[src/rtl/alu_seq_ctrl_if.sv]
// -----------------------------------------------------------------------------
// alu_seq_ctrl_if
// Bundles every non-clock signal of the ALU sequencer into one interface.
//
// Handshake contract (valid/ready):
//   An instruction transfers on a rising clk edge where in_valid and in_ready
//   are both high. The source raises in_valid with a stable instr and keeps
//   both unchanged until that edge. in_ready does not depend on in_valid.
//   in_valid while in_ready is low has no effect.
//
// Signal groups:
//   command : in_valid, in_ready, instr
//   load    : ld_en, ld_addr, ld_data
//   alu bus : alu_op, alu_a, alu_b (to ALU); alu_f, alu_n, alu_c, alu_v (from ALU)
//   status  : done, result, flags
//
// Modports:
//   slave  - the sequencer view
//   master - the command-source / ALU-side view
// -----------------------------------------------------------------------------
interface alu_seq_ctrl_if #(
  parameter int DSIZE  = 16,
  parameter int OPSIZE = 4,
  parameter int AW     = 3
);
  logic              in_valid;
  logic              in_ready;
  logic [15:0]       instr;
  logic              ld_en;
  logic [AW-1:0]     ld_addr;
  logic [DSIZE-1:0]  ld_data;
  logic [OPSIZE-1:0] alu_op;
  logic [DSIZE-1:0]  alu_a;
  logic [DSIZE-1:0]  alu_b;
  logic [DSIZE-1:0]  alu_f;
  logic              alu_n;
  logic              alu_c;
  logic              alu_v;
  logic              done;
  logic [DSIZE-1:0]  result;
  logic [3:0]        flags;

  modport slave (
    input  in_valid, instr, ld_en, ld_addr, ld_data,
    input  alu_f, alu_n, alu_c, alu_v,
    output in_ready, alu_op, alu_a, alu_b, done, result, flags
  );

  modport master (
    output in_valid, instr, ld_en, ld_addr, ld_data,
    output alu_f, alu_n, alu_c, alu_v,
    input  in_ready, alu_op, alu_a, alu_b, done, result, flags
  );
endinterface

[src/rtl/alu_seq_ctrl.sv]
// -----------------------------------------------------------------------------
// alu_seq_ctrl
// Multi-cycle instruction sequencer around an external combinational ALU.
// Holds an RF_DEPTH x DSIZE register file and a {Z,N,C,V} flag register.
// Each instruction takes three cycles: IDLE (accept), READ (operand fetch into
// the registered ALU buses), EXEC (capture ALU result, write back, flags).
// done pulses for one cycle after the EXEC edge; that cycle is IDLE again.
//
// instr layout: [15:12] op, [11:9] rd, [8:6] ra, [5:3] rb, [2] we, [1] fe, [0] cz
//
// Ports:
//   clk         - system clock, all state on rising edge
//   rst         - synchronous active-high reset, aborts any instruction in flight
//   bus         - alu_seq_ctrl_if.slave (command, load, ALU and status signals)
//   dbg_state_o - current FSM state (IDLE=0, READ=1, EXEC=2)
// -----------------------------------------------------------------------------
module alu_seq_ctrl #(
  parameter int DSIZE    = 16,
  parameter int OPSIZE   = 4,
  parameter int RF_DEPTH = 8
) (
  input  logic                clk,
  input  logic                rst,
  alu_seq_ctrl_if.slave       bus,
  output logic [1:0]          dbg_state_o
);
  localparam int AW = $clog2(RF_DEPTH);

  localparam logic [1:0] IDLE = 2'd0;
  localparam logic [1:0] READ = 2'd1;
  localparam logic [1:0] EXEC = 2'd2;

  logic [1:0]        state_q,   state_d;
  logic [15:0]       instr_q,   instr_d;
  logic [OPSIZE-1:0] alu_op_q,  alu_op_d;
  logic [DSIZE-1:0]  alu_a_q,   alu_a_d;
  logic [DSIZE-1:0]  alu_b_q,   alu_b_d;
  logic [DSIZE-1:0]  result_q,  result_d;
  logic [3:0]        flags_q,   flags_d;
  logic              done_q,    done_d;
  logic [DSIZE-1:0]  rf_q [RF_DEPTH];
  logic [DSIZE-1:0]  rf_d [RF_DEPTH];

  // Fields of the captured instruction.
  logic [OPSIZE-1:0] op_w;
  logic [AW-1:0]     rd_w;
  logic [AW-1:0]     ra_w;
  logic [AW-1:0]     rb_w;
  logic              we_w;
  logic              fe_w;
  logic              cz_w;
  logic              commit_w;

  assign op_w = instr_q[15 -: OPSIZE];
  assign rd_w = instr_q[9 +: AW];
  assign ra_w = instr_q[6 +: AW];
  assign rb_w = instr_q[3 +: AW];
  assign we_w = instr_q[2];
  assign fe_w = instr_q[1];
  assign cz_w = instr_q[0];

  // Conditional write-back looks at Z as it stood before this instruction,
  // so flags_q (not flags_d) is used here.
  assign commit_w = we_w & (~cz_w | flags_q[3]);

  always_comb begin
    state_d  = state_q;
    instr_d  = instr_q;
    alu_op_d = alu_op_q;
    alu_a_d  = alu_a_q;
    alu_b_d  = alu_b_q;
    result_d = result_q;
    flags_d  = flags_q;
    done_d   = 1'b0;
    rf_d     = rf_q;

    case (state_q)
      IDLE: begin
        // Loads are only honoured here, so they can never collide with a
        // write-back. A load and an accept on the same edge both take effect;
        // the following READ sees the loaded value.
        if (bus.ld_en) begin
          rf_d[bus.ld_addr] = bus.ld_data;
        end
        if (bus.in_valid) begin
          instr_d = bus.instr;
          state_d = READ;
        end
      end
      READ: begin
        alu_op_d = op_w;
        alu_a_d  = rf_q[ra_w];
        alu_b_d  = rf_q[rb_w];
        state_d  = EXEC;
      end
      EXEC: begin
        result_d = bus.alu_f;
        done_d   = 1'b1;
        if (commit_w) begin
          rf_d[rd_w] = bus.alu_f;
        end
        if (fe_w) begin
          flags_d = {(bus.alu_f == '0), bus.alu_n, bus.alu_c, bus.alu_v};
        end
        state_d = IDLE;
      end
      default: begin
        state_d = IDLE;
      end
    endcase
  end

  always_ff @(posedge clk) begin
    if (rst) begin
      state_q  <= IDLE;
      instr_q  <= '0;
      alu_op_q <= '0;
      alu_a_q  <= '0;
      alu_b_q  <= '0;
      result_q <= '0;
      flags_q  <= '0;
      done_q   <= 1'b0;
      rf_q     <= '{default: '0};
    end else begin
      state_q  <= state_d;
      instr_q  <= instr_d;
      alu_op_q <= alu_op_d;
      alu_a_q  <= alu_a_d;
      alu_b_q  <= alu_b_d;
      result_q <= result_d;
      flags_q  <= flags_d;
      done_q   <= done_d;
      rf_q     <= rf_d;
    end
  end

  assign bus.in_ready = (state_q == IDLE);
  assign bus.alu_op   = alu_op_q;
  assign bus.alu_a    = alu_a_q;
  assign bus.alu_b    = alu_b_q;
  assign bus.result   = result_q;
  assign bus.flags    = flags_q;
  assign bus.done     = done_q;
  assign dbg_state_o  = state_q;
endmodule

[src/flat_wrapper.sv]
// flat-port wrapper written by rule: the top's interface ports become plain ports
module alu_seq_ctrl_flat 
#(
  parameter int DSIZE    = 16,
  parameter int OPSIZE   = 4,
  parameter int RF_DEPTH = 8
)
  (clk, rst, dbg_state_o, bus_in_valid, bus_instr, bus_ld_en, bus_ld_addr, bus_ld_data, bus_alu_f, bus_alu_n, bus_alu_c, bus_alu_v, bus_in_ready, bus_alu_op, bus_alu_a, bus_alu_b, bus_done, bus_result, bus_flags);
  alu_seq_ctrl_if #(.DSIZE(DSIZE), .OPSIZE(OPSIZE)) bus_i ();
  input  logic clk;
  input  logic rst;
  output logic [1:0] dbg_state_o;
  input wire logic [$bits(bus_i.in_valid)-1:0] bus_in_valid;
  input wire logic [$bits(bus_i.instr)-1:0] bus_instr;
  input wire logic [$bits(bus_i.ld_en)-1:0] bus_ld_en;
  input wire logic [$bits(bus_i.ld_addr)-1:0] bus_ld_addr;
  input wire logic [$bits(bus_i.ld_data)-1:0] bus_ld_data;
  input wire logic [$bits(bus_i.alu_f)-1:0] bus_alu_f;
  input wire logic [$bits(bus_i.alu_n)-1:0] bus_alu_n;
  input wire logic [$bits(bus_i.alu_c)-1:0] bus_alu_c;
  input wire logic [$bits(bus_i.alu_v)-1:0] bus_alu_v;
  output wire logic [$bits(bus_i.in_ready)-1:0] bus_in_ready;
  output wire logic [$bits(bus_i.alu_op)-1:0] bus_alu_op;
  output wire logic [$bits(bus_i.alu_a)-1:0] bus_alu_a;
  output wire logic [$bits(bus_i.alu_b)-1:0] bus_alu_b;
  output wire logic [$bits(bus_i.done)-1:0] bus_done;
  output wire logic [$bits(bus_i.result)-1:0] bus_result;
  output wire logic [$bits(bus_i.flags)-1:0] bus_flags;
  assign bus_i.in_valid = bus_in_valid;
  assign bus_i.instr = bus_instr;
  assign bus_i.ld_en = bus_ld_en;
  assign bus_i.ld_addr = bus_ld_addr;
  assign bus_i.ld_data = bus_ld_data;
  assign bus_i.alu_f = bus_alu_f;
  assign bus_i.alu_n = bus_alu_n;
  assign bus_i.alu_c = bus_alu_c;
  assign bus_i.alu_v = bus_alu_v;
  assign bus_in_ready = bus_i.in_ready;
  assign bus_alu_op = bus_i.alu_op;
  assign bus_alu_a = bus_i.alu_a;
  assign bus_alu_b = bus_i.alu_b;
  assign bus_done = bus_i.done;
  assign bus_result = bus_i.result;
  assign bus_flags = bus_i.flags;
  alu_seq_ctrl #(.DSIZE(DSIZE), .OPSIZE(OPSIZE), .RF_DEPTH(RF_DEPTH)) u_core (.clk(clk), .rst(rst), .bus(bus_i), .dbg_state_o(dbg_state_o));
endmodule
[config.mk]
export PLATFORM = asap7
export DESIGN_NAME = alu_seq_ctrl_flat
export DESIGN_NICKNAME = d
export VERILOG_FILES = /design/src/rtl/alu_seq_ctrl_if.sv /design/src/rtl/alu_seq_ctrl.sv /design/src/flat_wrapper.sv
export SDC_FILE = /design/constraint.sdc
export NUM_CORES = 1
export LEC_CHECK = 0
export BUFFER_PORTS_ARGS = -buffer_cell BUFx2_ASAP7_75t_R
export CAP_MARGIN = 20
export CORE_ASPECT_RATIO = 1.4
export CORE_MARGIN = 1.2
export CORE_UTILIZATION = 37
export CORNER = BC
export CTS_CLUSTER_SIZE = 8
export DETAILED_ROUTE_END_ITERATION = 8
export PLACE_DENSITY = 0.58
export REMOVE_ABC_BUFFERS = 1
export SYNTH_ARGS = -nofsm -noshare
export SYNTH_HDL_FRONTEND = slang
export SYNTH_SLANG_ARGS = --single-unit
export TNS_END_PERCENT = 50
[constraint.sdc]
# times in ps, capacitances in fF
create_clock -name clk -period 325 [get_ports clk]
set_input_delay 32.5 -clock clk [delete_from_list [all_inputs] [get_ports clk]]
set_output_delay 32.5 -clock clk [all_outputs]
set_load 0.5 [all_outputs]
==> results of run 1 <==
[cell usage after synthesis (3+ instances only)]
cell type	instances	area share, %
NOR2x1	8	0.41
OA211x2	252	17
OAI21x1	16	1.1
OR2x2	3	0.15
INVx2	5	0.17
OR4x1	4	0.24
DFFHQNx1	203	35
OA21x2	29	1.7
AO211x2	6	0.82
AO22x1	29	2.2
AO21x1	60	3.1
AO33x2	4	0.34
OR3x1	46	2.4
AO32x1	133	9.1
OR5x1	7	0.48
BUFx3	34	1.7
INVx1	122	3.1
AOI21x1	6	0.41
AND2x2	36	1.8
NAND2x1	248	13
AND3x1	7	0.36
AO221x1	6	0.51
BUFx2	109	4.6
[sequential cells by signal, summed over array words and instances (netlist names)]
signal / flops
u_core.rf_q: 128
u_core.bus.result: 16
u_core.bus.done: 1
u_core.bus.alu_a: 16
u_core.instr_q: 16
u_core.bus.flags: 4
u_core.dbg_state_o: 2
u_core.bus.alu_op: 4
u_core.bus.alu_b: 16
[layout make-up]
type | count | area share, %
Clock buffer | 31 | 4.92
Timing Repair Buffer | 207 | 8.40
Inverter | 128 | 3.00
Sequential cell | 203 | 31.1
Multi-Input combinational cell | 906 | 49.8
Tap cell | 186 | 2.85
[metrics by stage]
stage | setup slack (ps) | util, % | instances | area (um^2) | total power [mW]
2_1_floorplan | -146 | - | 1237 | 160 | 1.43
3_3_place_gp | 54.1 | 38.9 | 1571 | 177 | 1.52
3_5_place_dp | 50.8 | 38.9 | 1571 | 177 | 1.52
4_1_cts | 46.9 | 41.9 | 1661 | 191 | 2.77
5_1_grt | 35.3 | 41.9 | 1661 | 191 | 2.83
6_report | 28.4 | 41.9 | 1661 | 191 | 2.77
[kinds of logic after synthesis]
group,after synthesis
flip-flops,203
AND/OR/NAND/NOR,363
buffers and inverters,273
AO/OA/AOI/OAI,543
[final timing paths]
kind                               startpoint                          endpoint  slack, ps  cells past startpoint
min reg2reg  u_core.bus.alu_a[8]$_SDFFE_PP0P_  u_core.bus.alu_a[8]$_SDFFE_PP0P_         45                      2
min                           bus_ld_data[10]      u_core.rf_q[90]$_SDFFE_PP0P_          3                      3
max reg2reg    u_core.instr_q[3]$_SDFFE_PP0P_  u_core.bus.alu_b[2]$_SDFFE_PP0P_         28                      6
max            u_core.instr_q[3]$_SDFFE_PP0P_  u_core.bus.alu_b[2]$_SDFFE_PP0P_         28                      6
[critical path, stage by stage (launching register included)]
cell      delay (ps)
DFFHQNx2          45
BUFx6f            24
NAND2x1           47
OA21x2            21
AO21x1            15
OR3x1             11
AO22x1            16
[where the power goes]
part           total [mW]  internal, mW  switching, mW
combinational       0.487         0.226          0.261
clock                1.24         0.819          0.424
sequential           1.04          1.01         0.0336
total                2.77          2.05          0.718
[routing by layer]
| metal | track usage, % | vias to the layer above | part of all wire, % |
|---|---|---|---|
| M1 | - | 5264 | - |
| M2 | 24.0 | 7892 | 37 |
| M3 | 22.7 | 1082 | 50 |
| M4 | 2.58 | 126 | 11 |
| M5 | 2.21 | 0 | 2.7 |
| M6 | 0 | 0 | 0 |
| M7 | 0 | - | 0 |
[timing repair]
item	4_1_cts	5_1_grt
setup buffers	0	0
hold endpoints to repair	39	0
hold buffers	59	0
==> out/results.ini, run 1 <==
[run_status]
status=finished, violations left
violations=max-slew violations

[floorplanning]
io_pins=118
num_rows=93
start_util_pct=37.7
dieWidth_um=20.6
core-area_um2=454
die_y_um=27.8
dieArea_um2=573

[timing]
hold_ws_ps=2.99
finalHoldViolCount=0
clock_skew_ps=8.59
rsz0062_at_grt=no
tightest_slew_ps=326
fmax_mhz=3370
slew_viol_final=11
totalNegativeSetupSlack_ps=0
period_minus_slack_ps=297
post-route-period-util_pct=91.3
setup_viol=0
max-slew-margin-rel_pct=-1.98

[yosys]
synth_comb_area_leader=compound AO/OA/AOI/OAI gates
avgSynthCellArea_um2=0.124
synth_area_um2=171
synth.distinct_cells=32
synth_seq_cells=203
synth_ff_type=DFFHQNx1
synthSimpleGateAreaFrac_pct=18.8
synth_fa_ha_area_share_pct=0
synth-xor-area-share_pct=0
yosysSeqAreaShare_pct=34.6
ys_warn_count=1
synth_compound_area_share_pct=36.6
async_flop_share_pct=0
syn-instance-count=1382

[power]
p_leak_nw=130
ir_drop_uv=6990
power.density_nw_per_um2=14600

[setup_path]
worst-path-max-fanout=88
end_kind=flip-flop
critical_path_class=flip-flop to flip-flop
required_ps=382
start_kind=flip-flop
worstPathArrival_ps=354

[clocking]
cts_buffer_depth=3
cts-root-buf=BUFx8
worstSkewPairLatency_ps=74
cts.sinks=203
cts_htree_levels=1
clkSlewWorstSetupHoldPaths_ps=9
cts_tree=done
cts.repair.resized=0
cts_buffers=29

[final_layout]
regArea_um2=59.2
area_growth_pct=11.4
layout.nets=1533
fillerInstances=2225
multi_input_area_um2=94.8
n_antenna_cell=0
final_common_cell=OA211x2
drive_gt1_share_pct=39.4
layout_common_cells=OA211x2, NAND2x1, DFFHQNx1, BUFx2, AO32x1

[grt]
grt_overflow_total=0
grt_pass1_vias=12652
grt_max_degree=170
grtUsageTotal_pct=10.7
grt_pass1_wl_mm=7.57

[drt]
drtIter0Drc=410
first_pass_iters=4
wl_mm=5.24
wl_per_cell_um=3.15
drcViolationCount=0
routed-wl-m4_um=558
route.m3.wl_mm=2.59
wl_m2_mm=1.95
ant_nets=0
num_vias=14364
via_per_inst=8.65

[placed_design]
hpwlAfterDp_mm=3.18
io_buffer_count=117
routabilityCongestion=0.565

[job]
drv_cap=0

[min_path]
hold_path.class=input port to flip-flop

No activity file was read; power rests on OpenSTA's default activity.
==> run 2, diff against run 1 <==
REMOVE_ABC_BUFFERS = default   (was 1)
==> out/results.ini, run 2 (synthesis results as in run 1) <==
[min_path]
hold_path.class=input port to flip-flop
hp-start=rst
min_path_cells=5
hold_end=u_core.bus.flags[3]$_SDFFE_PP0P_

[grt]
grt_overflow_total=0
grt_max_degree=169
grtUsageTotal_pct=11.0
grt_pass1_vias=12417
grt_pass1_wl_mm=7.76

[power]
intPower_mw=2.06
power.density_nw_per_um2=14700
seqPwrFrac_pct=37.3
power_frac_comb_pct=17.5
share_clk_of_total_power_pct=45.2
switching_share_pct=26.3
p_leak_nw=130
ir_drop_uv=5250
switchingPower_uw=737

[placed_design]
routabilityCongestion=0.587
place_inst=1567
hpwlAfterDp_mm=3.54
io_buffer_count=117

[run_status]
status=finished, final reports clean

[floorplanning]
dieWidth_um=20.6
io_pins=118
dieArea_um2=573
core-area_um2=454
start_util_pct=37.7
num_rows=93
die_y_um=27.8

[setup_path]
worst-path-max-fanout=64
critical-path-slowest-cell=DFFHQNx2
worstPathArrival_ps=338
path_delay_family=simple AND/OR/NAND/NOR gates
cp-startpoint=u_core.instr_q[3]$_SDFFE_PP0P_
path_cells=BUFx6f -> NAND2x1 -> OA21x2 -> AO21x1 -> OR3x1 -> AO22x1
critical_path_class=flip-flop to flip-flop
required_ps=384
slowest_delay_ps=47
worstRegToRegCells=6
start_kind=flip-flop
r2r-end=u_core.bus.alu_b[6]$_SDFFE_PP0P_
path_buf_inv=1
r2r_start=u_core.instr_q[3]$_SDFFE_PP0P_
r2r_setup_slack_ps=46
end_kind=flip-flop

[clocking]
cts_setup_buffers=0
cts-root-buf=BUFx8
cts_buffer_depth=3
cts.sinks=203
cts_buffers=29
cts_htree_levels=1
clkSlewWorstSetupHoldPaths_ps=8
cts.repair.resized=0
cts_tree=done
worstSkewPairLatency_ps=76

[final_layout]
layout.cells.non_filler=1664
multi_input_area_um2=94.8
n_antenna_cell=0
layout_common_cells=OA211x2, NAND2x1, DFFHQNx1, BUFx2, AO32x1
layout.nets=1534
area_growth_pct=11.5
final_common_cell=OA211x2
largest_reg_flops=128
drive_gt1_share_pct=39.5
fillerInstances=2230
regArea_um2=59.2
top_register=u_core.rf_q

[timing]
finalHoldViolCount=0
rsz0062_at_grt=no
post-route-period-util_pct=85.9
period_minus_slack_ps=279
setup_viol=0
max-slew-margin-rel_pct=19.8
totalNegativeSetupSlack_ps=0
fmax_mhz=3580
tightest_slew_ps=257
clock_skew_ps=9.56
slew_viol_final=0

[drt]
ant_nets=0
drcViolationCount=0
drtIter0Drc=384
first_pass_iters=4
wl_mm=5.45
via_per_inst=8.72
num_vias=14508
wl_per_cell_um=3.28

[yosys]
syn_nets=1440

[job]
drv_cap=0

[run 2: cell types whose count changed in the layout (fill, tap and decap cells not counted)]
cell and change:
BUFx3 -2, BUFx6f -2, BUFx2 +6, INVx8 +1
[run 2: worst register-to-register path: cells and delay by family, from the launching register on]
family	cells	stage delay [ps]
compound gates	3	56
buf+inv	1	24
simple gates	2	136
flops	1	47
[run 2: worst max-delay path by stage]
stage | cells past startpoint | slack, ps | end
3_3_place_gp | 5 | 67 | u_core.rf_q[92]$_SDFFE_PP0P_
2_1_floorplan | 7 | 121 | u_core.rf_q[72]$_SDFFE_PP0P_
6_report | 6 | 46 | u_core.bus.alu_b[6]$_SDFFE_PP0P_
5_1_grt | 6 | 50 | u_core.rf_q[4]$_SDFFE_PP0P_
4_1_cts | 5 | 63 | u_core.rf_q[91]$_SDFFE_PP0P_
3_5_place_dp | 5 | 65 | u_core.rf_q[82]$_SDFFE_PP0P_
[run 2: area by class of cell]
class / instances / share of cell area (%)
clock buffers: 32 / 4.96
clock inverters: 1 / 0.0765
inverters: 128 / 3.00
multi-input cells: 906 / 49.7
flip-flops and latches: 203 / 31.1
well taps: 186 / 2.84
repair buffers: 208 / 8.34
[run 2: through the flow]
step / util [%] / hold WS, ps / area, um^2 / setup slack (ps) / power, mW
floorplan: - / 27.2 / 171 / 121 / 1.43
global placement: 38.8 / 45.0 / 176 / 67.2 / 1.53
detailed placement: 38.8 / 44.7 / 176 / 64.7 / 1.53
CTS: 41.9 / 0.567 / 191 / 62.9 / 2.79
global route: 42.0 / 0.992 / 191 / 49.9 / 2.85
finish: 42.0 / 2.18 / 191 / 45.8 / 2.80
[run 2: routing by layer]
layer	vias to the layer above	GRT usage [%]	wire length, um
M3	1086	23.5	2730
M6	0	0	0
M1	5268	-	-
M7	-	0	0
M5	2	3.03	209
M2	7994	23.8	1940
M4	158	2.87	576
[run 2: power by group through the flow]
stage	combinational, mW	sequential (mW)	clock (mW)
3_3_place_gp	0.460	1.07	0
4_1_cts	0.481	1.04	1.27
5_1_grt	0.507	1.05	1.30
6_report	0.491	1.04	1.26
2_1_floorplan	0.372	1.06	0
3_5_place_dp	0.463	1.07	0
[run 2: timing repair]
item / CTS / global route
endpoints found under the hold margin: 44 / 2
hold buffers: 62 / 2
setup endpoints to repair: 0 / 0
==> run 3, diff against run 2 <==
CORE_UTILIZATION = 55   (was 37)
PLACE_DENSITY = 0.78   (was 0.58)
==> out/results.ini, run 3 (synthesis results as in run 1) <==
[grt]
grtUsageTotal_pct=14.3
grt_pass1_vias=12791
grt_overflow_total=0
grt_max_degree=170
grt_pass1_wl_mm=7.27

[power]
ir_drop_uv=3700
seqPwrFrac_pct=45.3
p_leak_nw=126
switching_share_pct=27.8
share_clk_of_total_power_pct=33.6
intPower_mw=1.66
power.density_nw_per_um2=12300
power_frac_comb_pct=21.1
switchingPower_uw=639
total_power_mw=2.30

[clocking]
cts.repair.resized=0
cts_buffer_depth=3
cts_tree=done
worstSkewPairLatency_ps=77
clkSlewWorstSetupHoldPaths_ps=11
hold_buffers=77
cts_setup_buffers=0
cts.sinks=203
cts_buffers=29
cts-root-buf=BUFx4
cts_htree_levels=1

[final_layout]
layout_common_cells=OA211x2, NAND2x1, DFFHQNx1, BUFx2, AO32x1
regArea_um2=59.2
area_growth_pct=9.11
n_antenna_cell=0
top_register=u_core.rf_q
fillerInstances=1579
layout.cells.non_filler=1645
layout.nets=1550
multi_input_area_um2=94.8
drive_gt1_share_pct=40.1
largest_reg_flops=128
final_common_cell=OA211x2

[timing]
hold_ws_ps=4.79
clock_skew_ps=6.08
rsz0062_at_grt=no
fmax_mhz=3810
period_minus_slack_ps=263
setup_viol=0
totalNegativeSetupSlack_ps=0
slew_viol_final=0
post-route-period-util_pct=80.8
finalHoldViolCount=0
tightest_slew_ps=202
max-slew-margin-rel_pct=36.9
worst_slack_ps=62.4

[run_status]
status=finished, final reports clean

[drt]
via_per_inst=8.94
num_vias=14703
ant_nets=0
first_pass_iters=4
drcViolationCount=0
wl_mm=4.96
wl_per_cell_um=3.02
drtIter0Drc=466

[min_path]
hold_path.class=input port to flip-flop

[floorplanning]
dieWidth_um=17.3
die_y_um=23.3
io_pins=118
num_rows=76
core-area_um2=305
dieArea_um2=403
start_util_pct=56.1

[job]
drv_cap=0

[placed_design]
dp_slack_ps=65.1
routabilityCongestion=0.609
io_buffer_count=117
place_inst=1532
hpwlAfterDp_mm=3.24

[setup_path]
end_kind=flip-flop
critical_path_class=flip-flop to flip-flop
required_ps=392
worstPathArrival_ps=329
worst-path-max-fanout=20
start_kind=flip-flop

[yosys]
syn_nets=1440

-- run 3: cell count changes in the layout (fill, tap and decap cells not counted), sizes merged --
| cell | before | now |
|---|---|---|
| BUF | 240 | 255 |
-- run 3: through the flow --
step	utilization, %	area, um^2
after floorplan	-	171
after global placement	57.5	175
after detailed placement	57.5	175
after CTS	61.1	186
after global routing	61.2	187
final	61.2	187
-- run 3: power by group through the flow --
stage	Sequential, mW	Combinational, mW	Clock, mW
after global placement	1.07	0.447	0
after detailed placement	1.07	0.451	0
after floorplan	1.06	0.372	0
after global routing	1.04	0.499	0.799
after CTS	1.04	0.474	0.767
final	1.04	0.485	0.773
-- run 3: metal layers --
layer	track usage, %	wire length, um
M2	29.5	1490
M5	4.24	216
M4	4.85	778
M6	0.200	6
M7	0	0
M3	30.5	2470
-- run 3: area by class of cell --
cell class | count | area share, %
Inverter | 128 | 3.06
Clock inverter | 1 | 0.0391
Clock buffer | 31 | 2.88
Sequential cell | 203 | 31.7
Timing Repair Buffer | 224 | 9.11
Tap cell | 152 | 2.38
Multi-Input combinational cell | 906 | 50.8
-- run 3: path summary, 6_finish.rpt --
kind / start / end / slack [ps] / cells past startpoint
min reg2reg: u_core.bus.alu_a[8]$_SDFFE_PP0P_ / u_core.bus.alu_a[8]$_SDFFE_PP0P_ / 46 / 2
max reg2reg: u_core.dbg_state_o[1]$_SDFFE_PP0P_ / u_core.rf_q[90]$_SDFFE_PP0P_ / 62 / 5
min: bus_alu_f[13] / u_core.rf_q[77]$_SDFFE_PP0P_ / 5 / 3
max: u_core.dbg_state_o[1]$_SDFFE_PP0P_ / u_core.rf_q[90]$_SDFFE_PP0P_ / 62 / 5
-- run 3: critical path, cell delays in order, from the launching register on --
cell and delay, ps:
DFFHQNx1 65, BUFx3 36, OA21x2 38, AO32x1 35
NAND2x1 41, OA211x2 34
